File: config.mk
export PLATFORM = ihp-sg13g2
export DESIGN_NAME = regfile_wb_ctrl_flat
export DESIGN_NICKNAME = d
export VERILOG_FILES = /design/src/rtl/regfile_wb_ctrl_if.sv /design/src/rtl/regfile_wb_ctrl.sv /design/src/flat_wrapper.sv
export SDC_FILE = /design/constraint.sdc
export NUM_CORES = 1
export LEC_CHECK = 0
export BUFFER_PORTS_ARGS = -buffer_cell sg13g2_buf_2
export CAP_MARGIN = 20
export CELL_PAD_IN_SITES_DETAIL_PLACEMENT = 0
export CELL_PAD_IN_SITES_GLOBAL_PLACEMENT = 1
export CORE_ASPECT_RATIO = 0.7
export CORE_UTILIZATION = 35
export DETAILED_ROUTE_END_ITERATION = 8
export GPL_TIMING_DRIVEN = 0
export PLACE_DENSITY = 0.59
export RECOVER_POWER = 50
export SLEW_MARGIN = 20
export SYNTH_ARGS = -nofsm -noshare
export SYNTH_HDL_FRONTEND = slang
export SYNTH_SLANG_ARGS = --single-unit
export TNS_END_PERCENT = 30
File: constraint.sdc
create_clock -name clk -period 2.4 [get_ports clk]
set_clock_uncertainty 0.2 [all_clocks]
set_input_delay 0.12 -clock clk [delete_from_list [all_inputs] [get_ports clk]]
set_output_delay 0.12 -clock clk [all_outputs]
set_load 0.02 [all_outputs]
File: src/rtl/regfile_wb_ctrl_if.sv
// Bundle of the execute/LSU/decode-facing signals of the register-file write-back controller.
// The producer side (execute, LSU, decode) uses master; the controller uses slave.
interface regfile_wb_ctrl_if #(
  parameter int DATA_W = 32,
  parameter int ADDR_W = 5,
  parameter int DEPTH  = 4
);
  logic                     enable_halt;

  logic                     alu_valid;
  logic                     alu_ready;
  logic [ADDR_W-1:0]        alu_dest;
  logic [DATA_W-1:0]        alu_data;

  logic                     lu_valid;
  logic                     lu_ready;
  logic [ADDR_W-1:0]        lu_dest;
  logic [DATA_W-1:0]        lu_data;

  logic                     iss_valid;
  logic [ADDR_W-1:0]        iss_dest;

  logic [ADDR_W-1:0]        rs1_addr;
  logic [ADDR_W-1:0]        rs2_addr;
  logic                     busy_rs1;
  logic                     busy_rs2;

  logic                     rg_wrt_en;
  logic [ADDR_W-1:0]        rg_wrt_dest;
  logic [DATA_W-1:0]        rg_wrt_data;

  logic [$clog2(DEPTH):0]   fifo_count;

  modport master (
    output enable_halt,
    output alu_valid, alu_dest, alu_data,
    input  alu_ready,
    output lu_valid, lu_dest, lu_data,
    input  lu_ready,
    output iss_valid, iss_dest,
    output rs1_addr, rs2_addr,
    input  busy_rs1, busy_rs2,
    input  rg_wrt_en, rg_wrt_dest, rg_wrt_data,
    input  fifo_count
  );

  modport slave (
    input  enable_halt,
    input  alu_valid, alu_dest, alu_data,
    output alu_ready,
    input  lu_valid, lu_dest, lu_data,
    output lu_ready,
    input  iss_valid, iss_dest,
    input  rs1_addr, rs2_addr,
    output busy_rs1, busy_rs2,
    output rg_wrt_en, rg_wrt_dest, rg_wrt_data,
    output fifo_count
  );
endinterface

File: src/rtl/regfile_wb_ctrl.sv
// Register-file write-back controller: arbitrates ALU results against a FIFO of long-latency
// results for the single write port and tracks pending long-latency destinations for decode.
module regfile_wb_ctrl #(
  parameter int DATA_W     = 32,
  parameter int ADDR_W     = 5,
  parameter int DEPTH      = 4,
  parameter int STARVE_MAX = 3
) (
  input  logic              clk,
  input  logic              rst,
  regfile_wb_ctrl_if.slave  wb
);

  localparam int PTR_W = $clog2(DEPTH);
  localparam int CNT_W = PTR_W + 1;
  localparam int ST_W  = $clog2(STARVE_MAX + 1);
  localparam int NREG  = 2 ** ADDR_W;

  typedef struct packed {
    logic [ADDR_W-1:0] dest;
    logic [DATA_W-1:0] data;
  } entry_t;

  entry_t             mem_q [DEPTH];
  logic [PTR_W-1:0]   rd_ptr_q, rd_ptr_d;
  logic [PTR_W-1:0]   wr_ptr_q, wr_ptr_d;
  logic [CNT_W-1:0]   count_q, count_d;
  logic [ST_W-1:0]    starve_q, starve_d;
  logic [NREG-1:0]    pend_q, pend_d;
  logic               wr_en_q, wr_en_d;
  logic [ADDR_W-1:0]  wr_dest_q, wr_dest_d;
  logic [DATA_W-1:0]  wr_data_q, wr_data_d;

  logic   active, empty, full, starve_hit;
  logic   push, pop, alu_fire;
  entry_t head;

  assign active     = !rst && !wb.enable_halt;
  assign empty      = (count_q == '0);
  assign full       = (count_q == CNT_W'(DEPTH));
  assign head       = mem_q[rd_ptr_q];
  assign starve_hit = !empty && (starve_q == ST_W'(STARVE_MAX));

  // The FIFO head owns the slot when the ALU is idle or has starved it long enough.
  assign pop      = active && !empty && (starve_hit || !wb.alu_valid);
  assign alu_fire = wb.alu_valid && wb.alu_ready;
  assign push     = wb.lu_valid && wb.lu_ready;

  assign wb.alu_ready   = active && !starve_hit;
  assign wb.lu_ready    = active && !full;
  assign wb.busy_rs1    = pend_q[wb.rs1_addr];
  assign wb.busy_rs2    = pend_q[wb.rs2_addr];
  assign wb.rg_wrt_en   = wr_en_q;
  assign wb.rg_wrt_dest = wr_dest_q;
  assign wb.rg_wrt_data = wr_data_q;
  assign wb.fifo_count  = count_q;

  // NOTE: every signal driven here gets a default first, so no path can infer a latch.
  always_comb begin
    rd_ptr_d  = rd_ptr_q;
    wr_ptr_d  = wr_ptr_q;
    count_d   = count_q + CNT_W'(push) - CNT_W'(pop);
    starve_d  = starve_q;
    pend_d    = pend_q;
    wr_en_d   = 1'b0;
    wr_dest_d = wr_dest_q;
    wr_data_d = wr_data_q;

    if (push) wr_ptr_d = wr_ptr_q + 1'b1;
    if (pop)  rd_ptr_d = rd_ptr_q + 1'b1;

    if (active) begin
      if (pop || empty)  starve_d = '0;
      else if (alu_fire) starve_d = starve_q + 1'b1;

      if (pop) begin
        wr_en_d   = (head.dest != '0);
        wr_dest_d = head.dest;
        wr_data_d = head.data;
        pend_d[head.dest] = 1'b0;
      end else if (alu_fire) begin
        wr_en_d   = (wb.alu_dest != '0);
        wr_dest_d = wb.alu_dest;
        wr_data_d = wb.alu_data;
      end

      // Applied after the clear so a same-cycle issue to the popped register stays pending.
      if (wb.iss_valid && (wb.iss_dest != '0)) pend_d[wb.iss_dest] = 1'b1;
    end
    pend_d[0] = 1'b0;
  end

  // NOTE: sequential state uses non-blocking assignments only; reset here is synchronous.
  always_ff @(posedge clk) begin
    if (rst) begin
      rd_ptr_q  <= '0;
      wr_ptr_q  <= '0;
      count_q   <= '0;
      starve_q  <= '0;
      pend_q    <= '0;
      wr_en_q   <= 1'b0;
      wr_dest_q <= '0;
      wr_data_q <= '0;
    end else begin
      rd_ptr_q  <= rd_ptr_d;
      wr_ptr_q  <= wr_ptr_d;
      count_q   <= count_d;
      starve_q  <= starve_d;
      pend_q    <= pend_d;
      wr_en_q   <= wr_en_d;
      wr_dest_q <= wr_dest_d;
      wr_data_q <= wr_data_d;
    end
  end

  // NOTE: storage is left unreset; occupancy alone decides which entries are valid.
  always_ff @(posedge clk) begin
    if (push) mem_q[wr_ptr_q] <= '{dest: wb.lu_dest, data: wb.lu_data};
  end

endmodule

File: src/flat_wrapper.sv
// flat-port wrapper written by rule: the top's interface ports become plain ports
module regfile_wb_ctrl_flat 
#(
  parameter int DATA_W     = 32,
  parameter int ADDR_W     = 5,
  parameter int DEPTH      = 4,
  parameter int STARVE_MAX = 3
)
  (clk, rst, wb_enable_halt, wb_alu_valid, wb_alu_dest, wb_alu_data, wb_alu_ready, wb_lu_valid, wb_lu_dest, wb_lu_data, wb_lu_ready, wb_iss_valid, wb_iss_dest, wb_rs1_addr, wb_rs2_addr, wb_busy_rs1, wb_busy_rs2, wb_rg_wrt_en, wb_rg_wrt_dest, wb_rg_wrt_data, wb_fifo_count);
  regfile_wb_ctrl_if #(.DATA_W(DATA_W), .ADDR_W(ADDR_W), .DEPTH(DEPTH)) wb_i ();
  input  logic clk;
  input  logic rst;
  input wire logic [$bits(wb_i.enable_halt)-1:0] wb_enable_halt;
  input wire logic [$bits(wb_i.alu_valid)-1:0] wb_alu_valid;
  input wire logic [$bits(wb_i.alu_dest)-1:0] wb_alu_dest;
  input wire logic [$bits(wb_i.alu_data)-1:0] wb_alu_data;
  output wire logic [$bits(wb_i.alu_ready)-1:0] wb_alu_ready;
  input wire logic [$bits(wb_i.lu_valid)-1:0] wb_lu_valid;
  input wire logic [$bits(wb_i.lu_dest)-1:0] wb_lu_dest;
  input wire logic [$bits(wb_i.lu_data)-1:0] wb_lu_data;
  output wire logic [$bits(wb_i.lu_ready)-1:0] wb_lu_ready;
  input wire logic [$bits(wb_i.iss_valid)-1:0] wb_iss_valid;
  input wire logic [$bits(wb_i.iss_dest)-1:0] wb_iss_dest;
  input wire logic [$bits(wb_i.rs1_addr)-1:0] wb_rs1_addr;
  input wire logic [$bits(wb_i.rs2_addr)-1:0] wb_rs2_addr;
  output wire logic [$bits(wb_i.busy_rs1)-1:0] wb_busy_rs1;
  output wire logic [$bits(wb_i.busy_rs2)-1:0] wb_busy_rs2;
  output wire logic [$bits(wb_i.rg_wrt_en)-1:0] wb_rg_wrt_en;
  output wire logic [$bits(wb_i.rg_wrt_dest)-1:0] wb_rg_wrt_dest;
  output wire logic [$bits(wb_i.rg_wrt_data)-1:0] wb_rg_wrt_data;
  output wire logic [$bits(wb_i.fifo_count)-1:0] wb_fifo_count;
  assign wb_i.enable_halt = wb_enable_halt;
  assign wb_i.alu_valid = wb_alu_valid;
  assign wb_i.alu_dest = wb_alu_dest;
  assign wb_i.alu_data = wb_alu_data;
  assign wb_alu_ready = wb_i.alu_ready;
  assign wb_i.lu_valid = wb_lu_valid;
  assign wb_i.lu_dest = wb_lu_dest;
  assign wb_i.lu_data = wb_lu_data;
  assign wb_lu_ready = wb_i.lu_ready;
  assign wb_i.iss_valid = wb_iss_valid;
  assign wb_i.iss_dest = wb_iss_dest;
  assign wb_i.rs1_addr = wb_rs1_addr;
  assign wb_i.rs2_addr = wb_rs2_addr;
  assign wb_busy_rs1 = wb_i.busy_rs1;
  assign wb_busy_rs2 = wb_i.busy_rs2;
  assign wb_rg_wrt_en = wb_i.rg_wrt_en;
  assign wb_rg_wrt_dest = wb_i.rg_wrt_dest;
  assign wb_rg_wrt_data = wb_i.rg_wrt_data;
  assign wb_fifo_count = wb_i.fifo_count;
  regfile_wb_ctrl #(.DATA_W(DATA_W), .ADDR_W(ADDR_W), .DEPTH(DEPTH), .STARVE_MAX(STARVE_MAX)) u_core (.clk(clk), .rst(rst), .wb(wb_i));
endmodule
**Yosys cells after proc, flatten, opt, wreduce, memory -nomap -nowiden**

Memories as Yosys holds them, arrays and structs flattened. A register that Yosys moved wholly into a read port is not among the register bits.
Index checks and enable logic that the tools add are counted.
W data, S select, Z words.

- Register bits: 79
- Bits in writable memories: 148
- Word-level logic and storage cells: 78
- Memories: 1

Memory list:

| name | words | bits a word | rd ports | clocked after memory_dff | write ports | line | source |
|---|---|---|---|---|---|---|---|
| u_core.mem_q | 4 | 37 | 1 | 1 | 1 | regfile_wb_ctrl.sv:24 | `entry_t mem_q [DEPTH];` |

- Add/subtract/negate cells: 5
- $lt $le $gt $ge: 6
- Equality and inequality tests: 2
- Mux-type cells: 23
- Bitwise gates (word level): 4
- Reductions and logical operators: 28

Operator list:

| cell | number |
|---|---|
| $mux W32 | 5 |
| $and A32 B32 Y32 | 1 |
| $not A32 Y32 | 1 |
| $or A32 B32 Y32 | 1 |
| $lt A5 B6 Y1 const B | 4 |
| $reduce_bool A5 Y1 | 3 |
| $logic_and A1 B1 Y1 | 11 |
| $bmux W1 S5 | 2 |
| $demux W1 S5 | 2 |
| $ge A5 B1 Y1 const B | 2 |
| $mux W5 | 2 |
| $mux W1 | 8 |
| $mux W2 | 4 |
| $add A2 B1 Y2 const B | 3 |
| $logic_not A1 Y1 | 6 |
| $reduce_and A2 Y1 | 2 |
| $reduce_bool A2 Y1 | 2 |
| $add A3 B1 Y3 | 1 |
| $eq A3 B3 Y1 const B | 1 |
| $logic_not A3 Y1 | 1 |
| $sub A3 B1 Y3 | 1 |
| $eq A2 B2 Y1 const B | 1 |
| $logic_or A1 B1 Y1 | 2 |
| $reduce_or A2 Y1 | 1 |
| $not A1 Y1 | 1 |

**Depth between registers and ports, before layout**

Gate-level depths: netlist of run 1.

- Word-level depth: 10
- Depth in mapped cells: 10

**Worst setup path before layout of run 1**

No wires, ideal clock.

- Kind: register -> register
- Start point: register u_core.count_q[1], in the netlist u_core.wb.fifo_count[1]
- End point: register u_core.wr_dest_q[0], in the netlist u_core.wb.rg_wrt_dest[0]
- Setup time: 0.124 ns
- Arrival: 1.072 ns
- Required time: 2.076 ns
- Slack: 1.004 ns
- Stages on the path, launching flop included: 8
- Period minus slack after synthesis: 1.396 ns
- Cell sequence: dfrbpq_1 -> buf_2 -> or3_1 -> buf_1 -> a21oi_1 -> and2_1 -> o21ai_1 -> a21oi_1

- Word-level cells in the longest chain between the ends: 8

Ends and longest elaborated chain:

| element | line | source |
|---|---|---|
| start: declaration | regfile_wb_ctrl.sv:27 | `logic [CNT_W-1:0] count_q, count_d;` |
| start signal: assignment | regfile_wb_ctrl.sv:107 | `count_q <= count_d;` |
| $logic_not A3 Y1 | regfile_wb_ctrl.sv:39 | `assign empty = (count_q == '0);` |
| $logic_not A1 Y1 | regfile_wb_ctrl.sv:42 | `assign starve_hit = !empty && (starve_q == ST_W'(STARVE_MAX));` |
| $logic_and A1 B1 Y1 | regfile_wb_ctrl.sv:42 |  |
| $logic_not A1 Y1 | regfile_wb_ctrl.sv:49 | `assign wb.alu_ready = active && !starve_hit;` |
| $logic_and A1 B1 Y1 | regfile_wb_ctrl.sv:49 |  |
| named net wb_alu_ready | flat_wrapper.sv:17 | `output wire logic [$bits(wb_i.alu_ready)-1:0] wb_alu_ready;` |
| $logic_and A1 B1 Y1 | regfile_wb_ctrl.sv:46 | `assign alu_fire = wb.alu_valid && wb.alu_ready;` |
| $reduce_bool A2 Y1 (no line) | n/a |  |
| $reduce_and A2 Y1 (no line) | n/a |  |
| end signal: assignment | regfile_wb_ctrl.sv:111 | `wr_dest_q <= wr_dest_d;` |
| end: declaration | regfile_wb_ctrl.sv:31 | `logic [ADDR_W-1:0] wr_dest_q, wr_dest_d;` |

The timed path passes the listed nets, and every way through them passes these cells.
A chain may end at the register's enable or synchronous reset.

**Worst setup path after layout of run 1**

- Start point: input wb_iss_dest[2]
- End point: register u_core.pend_q[6]

- Word-level cells in the longest chain between the ends: 6

Ends and longest elaborated chain:

| element | line | source |
|---|---|---|
| start: declaration | flat_wrapper.sv:23 | `input wire logic [$bits(wb_i.iss_dest)-1:0] wb_iss_dest;` |
| $lt A5 B6 Y1 (not written as such) or $ge A5 B1 Y1 (tied branches) | regfile_wb_ctrl.sv:88 | `if (wb.iss_valid && (wb.iss_dest != '0)) pend_d[wb.iss_dest] = 1'b1;` |
| $logic_and A1 B1 Y1 (not written as such) | regfile_wb_ctrl.sv:88 |  |
| $mux W1 (not written as such) | regfile_wb_ctrl.sv:88 |  |
| $demux W1 S5 | regfile_wb_ctrl.sv:88 |  |
| $or A32 B32 Y32 (no line) | n/a |  |
| $mux W32 (*) | regfile_wb_ctrl.sv:88 |  |
| end signal: assignment | regfile_wb_ctrl.sv:109 | `pend_q <= pend_d;` |
| end: declaration | regfile_wb_ctrl.sv:29 | `logic [NREG-1:0] pend_q, pend_d;` |

Mark *: on every way between the ends. The rest lies on a longest branch, timed or not.

==> out/metrics.csv, run 1 <==
stage,metric,value,unit
timing,post-route-min-period,2.273,ns
finish,area_growth,30.45,%
pwr,ir_drop,3134,uV
logic_synthesis,synthDistinctLibCells,35,
critical_path,crit_slowest_cell,dlygate4sd3_1,
clock_network,clock-sinks,228,
timing,period_share,0.9473,
drt,ant_nets,0,
logic_synthesis,ys_warn_count,1,
logic_synthesis,syn_inst,897,
logic_synthesis,synth_comb_area_leader,multiplexers,
critical_path,crit_chain,dlygate4sd3_1 > buf_1 > nand3b_1 > dlygate4sd3_1 > nor3_1 > dlygate4sd3_1 > nand2_1 > dlygate4sd3_1 > nand2_1,
logic_synthesis,synth_area_leaders,"dfrbpq_1 (54%), mux2_1 (17%), mux4_1 (9.3%)",
critical_path,crit_type,input port to flip-flop,
drt,drt-initial-drc-count,276,
logic_synthesis,synth_top_area_cell,dfrbpq_1,
floorplanning,die_x,324.6,microns
timing,slew_headroom,0.7115,
clock_network,cts_tree,built,
critical_path,critPathTopFamily,buffers and inverters,
logic_synthesis,syn_avg_cell_area,22.90,sq um
timing,setup_violations,0,
clock_network,clkSlewWorstSetupHoldPaths,0.03,ns
grt,grt_max_degree,9,
floorplanning,nWellTaps,0,
grt,first_global_vias,8971,
logic_synthesis,synth_top_area_frac,0.5437,
clock_network,clockRootBuffer,buf_16,
finish,layout.nets,1521,
critical_path,reg2regPathDepth,8,
timing,fanout_violations,0,
drt,drc,0,
critical_path,required,2.35,ns
critical_path,cp-start-kind,input port,
logic_synthesis,seq_area_frac_synth,0.5437,
floorplanning,die_area,77150,sq um
placed_design,dp_hpwl,34.11,mm
logic_synthesis,synthMuxAreaShare,0.2649,
logic_synthesis,synthXorXnorAreaFrac,0.003533,
grt,grt_pass1_wl,66.64,mm
drt,wl_metal3,23.78,mm
clock_network,numCtsBuffers,38,
floorplanning,core-area,57890,sq um
finish,diodes,0,
grt,grt_use_total,0.07607,
critical_path,worst-path-stages,9,
timing,hold_viol_final,0,
finish,final_cells,1428,
grt,grt.overflow.total,0,
drt,wl,44.93,mm
critical_path,crit_arrival,2.22,ns
pwr,leakagePower,2117,nW
pwr,power_density,384.7,nW/um^2
min_path,min_path_cells,4,
run,cap_violations,0,
placed_design,dp.cells,1298,
logic_synthesis,synth_seq_cells,228,
run_status,status,"finished, final reports clean",
timing,worst_pin_slew,0.7234,ns
drt,dr.pass1.iters,4,
timing,rsz0062_at_grt,false,
placed_design,gp_congestion,0.5120,
drt,dr_wl_metal4,343,microns
drt,vias,7913,
finish,final_cell_mix,"dfrbpq_1 (228), tiehi (228), mux2_1 (195), buf_1 (124), buf_2 (96)",
clock_network,cts_max_path_buffers,3,
critical_path,crit_fanout,6,
logic_synthesis,synthesis.area,20540,sq um
clock_network,cts_setup_buffers,0,
drt,wl_metal2,20.81,mm
floorplanning,row_count,53,
logic_synthesis,synth-compound-area-share,0.04062,
timing,fin_tns_setup,0,ns
clock_network,ctsResizeCount,0,
clock_network,clk_latency,0.26,ns
finish,drive_gt1_frac,0.1134,
floorplanning,start_util,0.3549,
floorplanning,die_height,237.7,microns
critical_path,worst_path_most_repeated_cell,dlygate4sd3_1,
critical_path,end_kind,flip-flop,
grt,antenna_found_initial,0,
timing,fmax,439.9,MHz
min_path,hold_class,input port to flip-flop,
critical_path,max_stage_delay,0.46,ns
clock_network,htreeDepth,3,
drt,vias_per_cell,5.541,
critical_path,worstPathBufferInverterCount,5,
drt,post_drt_wl_per_cell,31.46,microns
logic_synthesis,yosys.area_share.simple,0.1017,
floorplanning,io_pins,140,
placed_design,port_buffers,129,
timing,finalMaxSlewViolations,0,
## power by group
part           switching [mW]  total, mW  internal [mW]
logic                   0.355      0.848          0.493
registers               0.119       5.75           5.63
clock network            1.23       3.72           2.49
## registers in the layout, indices dropped and copies added (netlist names), named ones only
register	cells
u_core.wb.fifo_count	3
u_core.starve_q	2
u_core.wb.rg_wrt_en	1
u_core.pend_q	31
u_core.wb.rg_wrt_data	32
u_core.wb.rg_wrt_dest	5
u_core.wr_ptr_q	2
u_core.mem_q	148
u_core.rd_ptr_q	2
## path summary, 6_finish.rpt
path / start / endpoint / slack, ns
min: wb_alu_dest[4] / u_core.wb.rg_wrt_dest[4] / 0.04
max: wb_iss_dest[2] / u_core.pend_q[6] / 0.13
min reg2reg: u_core.mem_q[1][9] / u_core.mem_q[1][9] / 0.11
max reg2reg: flip-flop / u_core.wb.rg_wrt_data[5] / 0.18
## metal layers
metal | vias up | share of wire | global-route usage
Metal3 | 48 | 0.53 | 0.1452
Metal1 | 4247 | - | -
Metal4 | 0 | 0.0076 | 0
Metal2 | 3618 | 0.46 | 0.1592
Metal5 | - | 0 | 0
## layout make-up
class,count,area [sq um]
inverters,7,38.10
clock inverters,1,10.89
plain buffers,67,778.4
repair buffers,262,2852
tie cells,228,1655
fillers,3357,31090
multi-input cells,594,8437
clock buffers,41,1860
flip-flops and latches,228,11170
## worst min-delay path, cell delays in order
cell and delay (ns):
buf_2 0.06, mux2_1 0.13, nor2_1 0.05, nor2_1 0.06
## what timing repair did
| item | in CTS | in global routing |
|---|---|---|
| endpoints found under the hold margin | 217 | 0 |
| setup endpoints to repair | 0 | 0 |
| hold buffers | 88 | 0 |
## synthesized netlist by cell type, drive strengths merged
cell type	instances
mux4	50
nor4	5
a221oi	3
and3	1
nand3b	8
or2	1
a21oi	8
nand4	2
nand2	76
tiehi	1
mux2	195
xnor2	4
nor2b	39
and2	3
nor3	12
a22oi	2
inv	7
buf	67
o21ai	74
a21o	2
nand3	9
or3	1
dfrbpq	228
or4	2
xor2	1
nand2b	6
nor2	90
## kinds of logic after synthesis
family	after synthesis
muxes	245
DFF	228
AOI/OAI and AO/OA	89
other	1
xor gates and xnor gates	5
and+or+nand+nor	255
buffers and inverters	74
## metrics by stage
stage | worst slack [ns] | power (mW) | utilization | hold slack [ns] | instance area, sq um
finish | 0.1266 | 10.31 | 0.4630 | 0.03665 | 26800
global route | 0.009966 | 10.63 | 0.4630 | 0.05420 | 26800
CTS | 0.1241 | 10.39 | 0.4663 | 0.03536 | 27000
detailed placement | 0.2049 | 6.567 | 0.4092 | 0.1095 | 23690
global placement | 0.7596 | 6.549 | 0.4036 | 0.1076 | 23360
floorplan | 1.004 | 6.295 | - | 0.04914 | 22190
Note: power is estimated with default switching activity, not from simulation.
==> run 2: changes to the inputs <==
ABC_AREA = 1   (was default)
BUFFER_PORTS_ARGS = -buffer_cell sg13g2_buf_4   (was -buffer_cell sg13g2_buf_2)
PLACE_DENSITY = 0.62   (was 0.59)
==> run 2 against run 1 <==
  * Design area is 5.3% higher
  * Routed wire length is 30% higher
  * Sequential power is 0.9% lower
  * Worst setup slack better by 0.071 ns
  * Sequential cell count stayed put
  * Register-to-register slack better by 0.02 ns
  * Clock power is 1% higher
==> out/metrics.csv, run 2 <==
stage,metric,value,unit,change
floorplanning,die_height,240.0,microns,+0.98%
finish,largest_reg_flops,148,,unchanged
critical_path,ff2ff_setup_slack,0.20,ns,+0.02 ns
logic_synthesis,yosys.area_share.simple,0.1589,,+0.05719
pwr,ir_drop,7617,uV,+140%
drt,ant_nets,0,,unchanged
logic_synthesis,seq_area_frac_synth,0.5314,,-0.01225
grt,grt_use_total,0.09673,,+0.02066
finish,fin_util,0.4819,,+0.01897
pwr,switchingPower,1.861,mW,+9.5%
pwr,p_total,10.38,mW,+0.64%
finish,drive_gt1_frac,0.09321,,-0.02023
drt,post_drt_wl_per_cell,29.50,microns,-6.2%
finish,layout.nets,2067,,+36%
clock_network,clock-sinks,228,,unchanged
timing,period_share,0.9177,,-0.02959
critical_path,crit_fanout,8,,+2
grt,antenna_found_initial,0,,unchanged
floorplanning,io_pins,140,,unchanged
logic_synthesis,synth_comb_area_leader,compound AO/OA/AOI/OAI gates,,
pwr,swShare,0.1794,,+0.01452
min_path,min_from,u_core.mem_q[2][13],,
critical_path,required,2.33,ns,-0.02 ns
drt,drt-initial-drc-count,381,,+38%
drt,vias,10770,,+36%
critical_path,crit_type,input port to flip-flop,,
logic_synthesis,ys_warn_count,1,,unchanged
logic_synthesis,synth_top_area_frac,0.5314,,-0.01225
logic_synthesis,synth_common_cells,"o21ai_1 (287), dfrbpq_1 (228), nand2_1 (224), a21oi_1 (176), inv_1 (154)",,
critical_path,crit_arrival,2.13,ns,-0.09 ns
drt,vias_per_cell,5.453,,-1.6%
pwr,seqPwrFrac,0.550,,-0.007
finish,layout_commonest_cell,o21ai_1,,
pwr,leakagePower,2045,nW,-3.4%
pwr,power_density,367.7,nW/um^2,-4.4%
grt,grt_pass1_wl,86.09,mm,+29%
finish,area_growth,34.28,%,
finish,final_cell_mix,"o21ai_1 (287), dfrbpq_1 (228), tiehi (228), nand2_1 (227), buf_1 (183)",,
floorplanning,core-area,58560,sq um,+1.2%
drt,dr_wl_metal4,700,microns,+100%
logic_synthesis,synth_top_area_cell,dfrbpq_1,,
clock_network,numCtsBuffers,38,,unchanged
logic_synthesis,synthXorXnorAreaFrac,0.001381,,-0.002151
clock_network,clk_latency,0.26,ns,about the same
logic_synthesis,synth_seq_cells,228,,unchanged
pwr,pwr-share-comb,0.088,,+0.006
finish,max_flop_register,u_core.mem_q,,
finish,diodes,0,,unchanged
drt,dr.pass1.iters,4,,unchanged
grt,grt_max_degree,9,,unchanged
clock_network,clkSlewWorstSetupHoldPaths,0.02,ns,about the same
grt,first_global_vias,11620,,+30%
timing,fmax,454.1,MHz,+3.2%
floorplanning,nWellTaps,0,,unchanged
pwr,power.internal,8.513,mW,-1.1%
clock_network,clockRootBuffer,buf_16,,
placed_design,gp_congestion,0.4916,,-4.0%
timing,finalMaxSlewViolations,0,,unchanged
drt,wl,58.23,mm,+30%
critical_path,end_kind,flip-flop,,
min_path,hold_class,flip-flop to flip-flop,,
drt,wl_metal3,30.33,mm,+28%
drt,drc,0,,unchanged
run,cap_violations,0,,unchanged
logic_synthesis,synthesis.area,21020,sq um,+2.3%
clock_network,cts_setup_buffers,0,,unchanged
timing,worst_pin_slew,0.7594,ns,+0.03602 ns
timing,slew_headroom,0.6971,,-0.01437
grt,grt.overflow.total,0,,unchanged
floorplanning,start_util,0.3589,,+0.004007
logic_synthesis,synthMuxAreaShare,0,,-0.2649
clock_network,htreeDepth,3,,unchanged
pwr,clkPwrFrac,0.362,,about the same
drt,wl_metal2,27.19,mm,+31%
critical_path,cp-start-kind,input port,,
timing,post-route-min-period,2.202,ns,-0.07103 ns
floorplanning,die_x,327.9,microns,+1.0%
run_status,status,"finished, final reports clean",,
floorplanning,die_area,78700,sq um,+2.0%
critical_path,crit_path_start,rst,,
clock_network,cts_tree,built,,
floorplanning,row_count,53,,unchanged
logic_synthesis,synth_area_leaders,"dfrbpq_1 (53%), o21ai_1 (12%), nand2_1 (7.7%)",,
timing,setup_violations,0,,unchanged
logic_synthesis,synth_flop_cell,dfrbpq_1,,
timing,rsz0062_at_grt,false,,
logic_synthesis,synth-compound-area-share,0.2214,,+0.1808
logic_synthesis,syn_inst,1392,,+55%
clock_network,cts_max_path_buffers,3,,unchanged
timing,fanout_violations,0,,unchanged
logic_synthesis,synthDistinctLibCells,29,,-17%
logic_synthesis,syn_avg_cell_area,15.10,sq um,-34%
placed_design,port_buffers,137,,+6.2%
logic_synthesis,synth.most_common_cell,o21ai_1,,
placed_design,dp_hpwl,45.50,mm,+33%
timing,hold_viol_final,0,,unchanged
[run 2: cell types whose count changed in the layout (fill, tap and decap cells not counted), moves of 79 or more]
cell / delta
a21oi_1: +168
buf_2: -79
buf_4: +105
inv_1: +147
mux2_1: -195
nand2_1: +152
o21ai_1: +213
[run 2: worst max-delay path, cell delays in order]
cell and delay, ns:
dlygate4sd3_1 0.36, buf_4 0.09, nor2_2 0.15, inv_4 0.09, a21oi_2 0.10, nand2_1 0.14
nor2_1 0.20, nand2_2 0.08, buf_4 0.10, buf_1 0.20, buf_2 0.17, buf_1 0.20
nand2_1 0.07, o21ai_1 0.06
[run 2: per-layer routing]
layer | vias to the layer above | part of all wire | global-route usage
Metal1 | 5711 | - | -
Metal4 | 2 | 0.012 | 0.0008112
Metal3 | 94 | 0.52 | 0.1834
Metal2 | 4958 | 0.47 | 0.2032
Metal5 | - | 0.00014 | 0
[run 2: through the flow]
stage	std cells	hold slack, ns	setup slack (ns)	instance area [sq um]	TNS [ns]
final	1974	0.08510	0.1976	28220	0
after global routing	1974	0.09357	0.02670	28220	0
after CTS	1974	0.08691	0.07503	28630	0
after detailed placement	1841	0.07894	-0.02032	25270	-0.06248
after global placement	1756	0.07539	0.5953	24650	0
after floorplan	1619	0.04850	0.9141	22670	0
[run 2: cell type report]
class,count,area [sq um]
fillers,3569,30340
multi-input cells,913,8005
tie cells,228,1655
repair buffers,313,3776
clock buffers,41,1860
inverters,157,867.3
flip-flops and latches,228,11170
plain buffers,93,880.0
clock inverters,1,10.89
[run 2: power groups by stage]
stage | sequential (mW) | clock (mW) | combinational, mW
finish | 5.70 | 3.76 | 0.914
global route | 5.72 | 3.93 | 1.02
CTS | 5.71 | 3.79 | 0.945
detailed placement | 5.75 | 0 | 0.851
global placement | 5.74 | 0 | 0.821
floorplan | 5.73 | 0 | 0.509
[run 2: final timing paths]
kind / end / depth (start not counted)
worst max-delay path: u_core.mem_q[1][23] / 14
worst min register to register: u_core.mem_q[2][13] / 2
worst min-delay path: u_core.mem_q[2][13] / 2
worst max register to register: u_core.pend_q[21] / 10
[run 2: logic make-up (layout without fill, tap and decap cells)]
| kind of cell | count (synthesis) | count (layout) |
|---|---|---|
| AO/OA/AOI/OAI | 499 | 499 |
| XOR/XNOR | 2 | 2 |
| buffers and inverters | 250 | 605 |
| flip-flops | 228 | 228 |
| other | 1 | 228 |
| AND/OR/NAND/NOR | 412 | 412 |
[run 2: timing repair]
item / CTS / global route
endpoints found under the hold margin: 219 / 0
endpoints found under the setup margin: 8 / 8
resized for setup: 1 / 1
hold buffers: 91 / 0
==> run 3: changes to the inputs <==
BUFFER_PORTS_ARGS = -buffer_cell sg13g2_buf_2   (was -buffer_cell sg13g2_buf_4)
CORE_ASPECT_RATIO = default   (was 0.7)
==> run 3 against run 2 <==
  * Sequential power barely moved
  * Cell count rose by 0.15%
  * Global-route usage fell by 0.37 points
  * Highest routed layer is now Metal4
  * Combinational power fell by 4.9%
  * First-iteration DRC count rose by 3.9%
  * Clock-buffer cell count did not move
  * Critical path depth did not move
  * Die area fell by 0.35%
  * Fmax fell by 0.64%
  * Design area fell by 2.5%
==> out/metrics.csv, run 3 (synthesis gave the netlist of run 2 again) <==
stage,metric,value,unit,change
grt,grt_use_total,0.09300,,-0.003735
timing,worst_pin_slew,0.7121,ns,-0.04729 ns
floorplanning,row_count,64,,+21%
placed_design,port_buffers,137,,unchanged
drt,vias_per_cell,5.476,,+0.42%
grt,antenna_found_initial,0,,unchanged
clock_network,clkSlewWorstSetupHoldPaths,0.03,ns,about the same
clock_network,cts_tree,built,,
finish,final_cell_mix,"o21ai_1 (287), nand2_1 (230), dfrbpq_1 (228), tiehi (228), buf_1 (189)",,
floorplanning,nWellTaps,0,,unchanged
pwr,ir_drop,9948,uV,+31%
clock_network,clockRootBuffer,buf_8,,
finish,area_growth,30.91,%,
timing,fanout_violations,0,,unchanged
timing,fmax,451.2,MHz,-0.64%
pwr,leakagePower,2097,nW,+2.5%
timing,period_share,0.9236,,+0.005895
finish,max_flop_register,u_core.mem_q,,
placed_design,dp_hpwl,43.70,mm,-4.0%
critical_path,required,2.37,ns,+0.04 ns
finish,largest_reg_flops,148,,unchanged
run,cap_violations,0,,unchanged
timing,fin_hold_ws,0.08244,ns,-0.002664 ns
pwr,p_total,9.994,mW,-3.7%
grt,grt_max_degree,9,,unchanged
floorplanning,start_util,0.3556,,-0.003294
clock_network,cts_max_path_buffers,3,,unchanged
finish,drive_gt1_frac,0.08801,,-0.005200
timing,slew_headroom,0.7160,,+0.01886
timing,finalMaxSlewViolations,0,,unchanged
clock_network,cts_setup_buffers,0,,unchanged
critical_path,crit_type,input port to flip-flop,,
placed_design,gp_congestion,0.4985,,+1.4%
min_path,hold_class,flip-flop to flip-flop,,
floorplanning,core-area,59110,sq um,+0.93%
drt,vias,10830,,+0.58%
finish,diodes,0,,unchanged
floorplanning,die_x,280.1,microns,-15%
clock_network,numCtsBuffers,38,,unchanged
clock_network,clock-sinks,228,,unchanged
drt,ant_nets,0,,unchanged
timing,rsz0062_at_grt,false,,
clock_network,clk_latency,0.30,ns,+0.04 ns
critical_path,crit_fanout,8,,unchanged
critical_path,end_kind,flip-flop,,
finish,layout.nets,2070,,+0.15%
critical_path,worst_path_most_repeated_cell,dlygate4sd3_1,,
floorplanning,io_pins,140,,unchanged
critical_path,crit_arrival,2.19,ns,+0.06 ns
grt,first_global_vias,11430,,-1.7%
run_status,status,"finished, final reports clean",,
timing,setup_violations,0,,unchanged
floorplanning,die_area,78430,sq um,-0.35%
drt,wl,56.09,mm,-3.7%
grt,grt_pass1_wl,82.62,mm,-4.0%
grt,grt.overflow.total,0,,unchanged
drt,dr.pass1.iters,4,,unchanged
drt,post_drt_wl_per_cell,28.37,microns,-3.8%
drt,drt-initial-drc-count,396,,+3.9%
pwr,power_density,363.2,nW/um^2,-1.2%
critical_path,max_stage_delay,0.38,ns,+0.02 ns
clock_network,htreeDepth,3,,unchanged
critical_path,crit_chain,dlygate4sd3_1 > buf_4 > nor2_2 > nand2_1 > nor2b_2 > buf_8 > inv_1 > buf_1 > nor2_1 > nand2b_1 > buf_2 > o21ai_1 > a21oi_1 > dlygate4sd3_1,,
finish,final_area,27520,sq um,-2.5%
timing,post-route-min-period,2.217,ns,+0.01415 ns
placed_design,placed_area,24530,sq um,-3.0%
critical_path,crit_slowest_cell,dlygate4sd3_1,,
critical_path,cp-start-kind,input port,,
finish,layout_commonest_cell,o21ai_1,,
floorplanning,die_height,280.1,microns,+17%
timing,hold_viol_final,0,,unchanged
drt,drc,0,,unchanged
[run 3: cell count changes in the layout (fill, tap and decap cells not counted), moves of 3 or more]
cell           before  now
buf_8               2   11
buf_1             183  189
buf_4             113   15
nand2_2             4    1
dlygate4sd3_1      91   94
buf_2              17  109
nand2_1           227  230
buf_16             41   32
[run 3: critical path, delay by kind of cell]
kind / cells / cell delay [ns]
compound gates: 2 / 0.18
simple gates: 5 / 0.56
buf+inv: 7 / 1.32
[run 3: layout make-up]
class	instances	area, sq um
tie	228	1655
sequential	228	11170
buffer	93	843.7
multi-input combinational	913	7994
clock buffer	41	1664
fill	3706	31590
clock inverter	1	10.89
timing repair buffer	316	3317
inverter	157	861.8
[run 3: routing by layer]
metal	vias to the layer above	wire [microns]	track usage
Metal2	4972	28750	0.2139
Metal5	-	0	0
Metal1	5722	-	-
Metal4	0	988	0.001316
Metal3	133	26350	0.1613
[run 3: what timing repair did]
action,4_1_cts,5_1_grt
hold endpoints to repair,223,0
setup endpoints to repair,4,8
resized for setup,1,1
gates cloned,0,0
hold buffers,94,0
[run 3: final timing paths]
path / slack, ns / from / cells after the start / to
worst max-delay path: 0.18 / rst / 14 / u_core.pend_q[23]
worst min-delay path: 0.08 / u_core.wb.rg_wrt_dest[4] / 2 / u_core.wb.rg_wrt_dest[4]
worst min register to register: 0.08 / u_core.wb.rg_wrt_dest[4] / 2 / u_core.wb.rg_wrt_dest[4]
worst max register to register: 0.23 / u_core.wb.fifo_count[1] / 13 / u_core.wb.rg_wrt_data[18]
[run 3: through the flow]
| step | utilization | setup slack, ns | cells | setup TNS (ns) |
|---|---|---|---|---|
| 6_report | 0.4655 | 0.1835 | 1977 | 0 |
| 5_1_grt | 0.4655 | 0.02996 | 1977 | 0 |
| 4_1_cts | 0.4693 | 0.09670 | 1977 | 0 |
| 3_5_place_dp | 0.4149 | -0.005956 | 1841 | -0.008308 |
| 3_3_place_gp | 0.4045 | 0.5683 | 1756 | 0 |
| 2_1_floorplan | - | 0.9141 | 1619 | 0 |
[run 3: where the power goes]
group / internal, mW / switching (mW) / total, mW
clock: 2.21 / 1.21 / 3.43
sequential: 5.60 / 0.102 / 5.70
combinational: 0.392 / 0.477 / 0.869
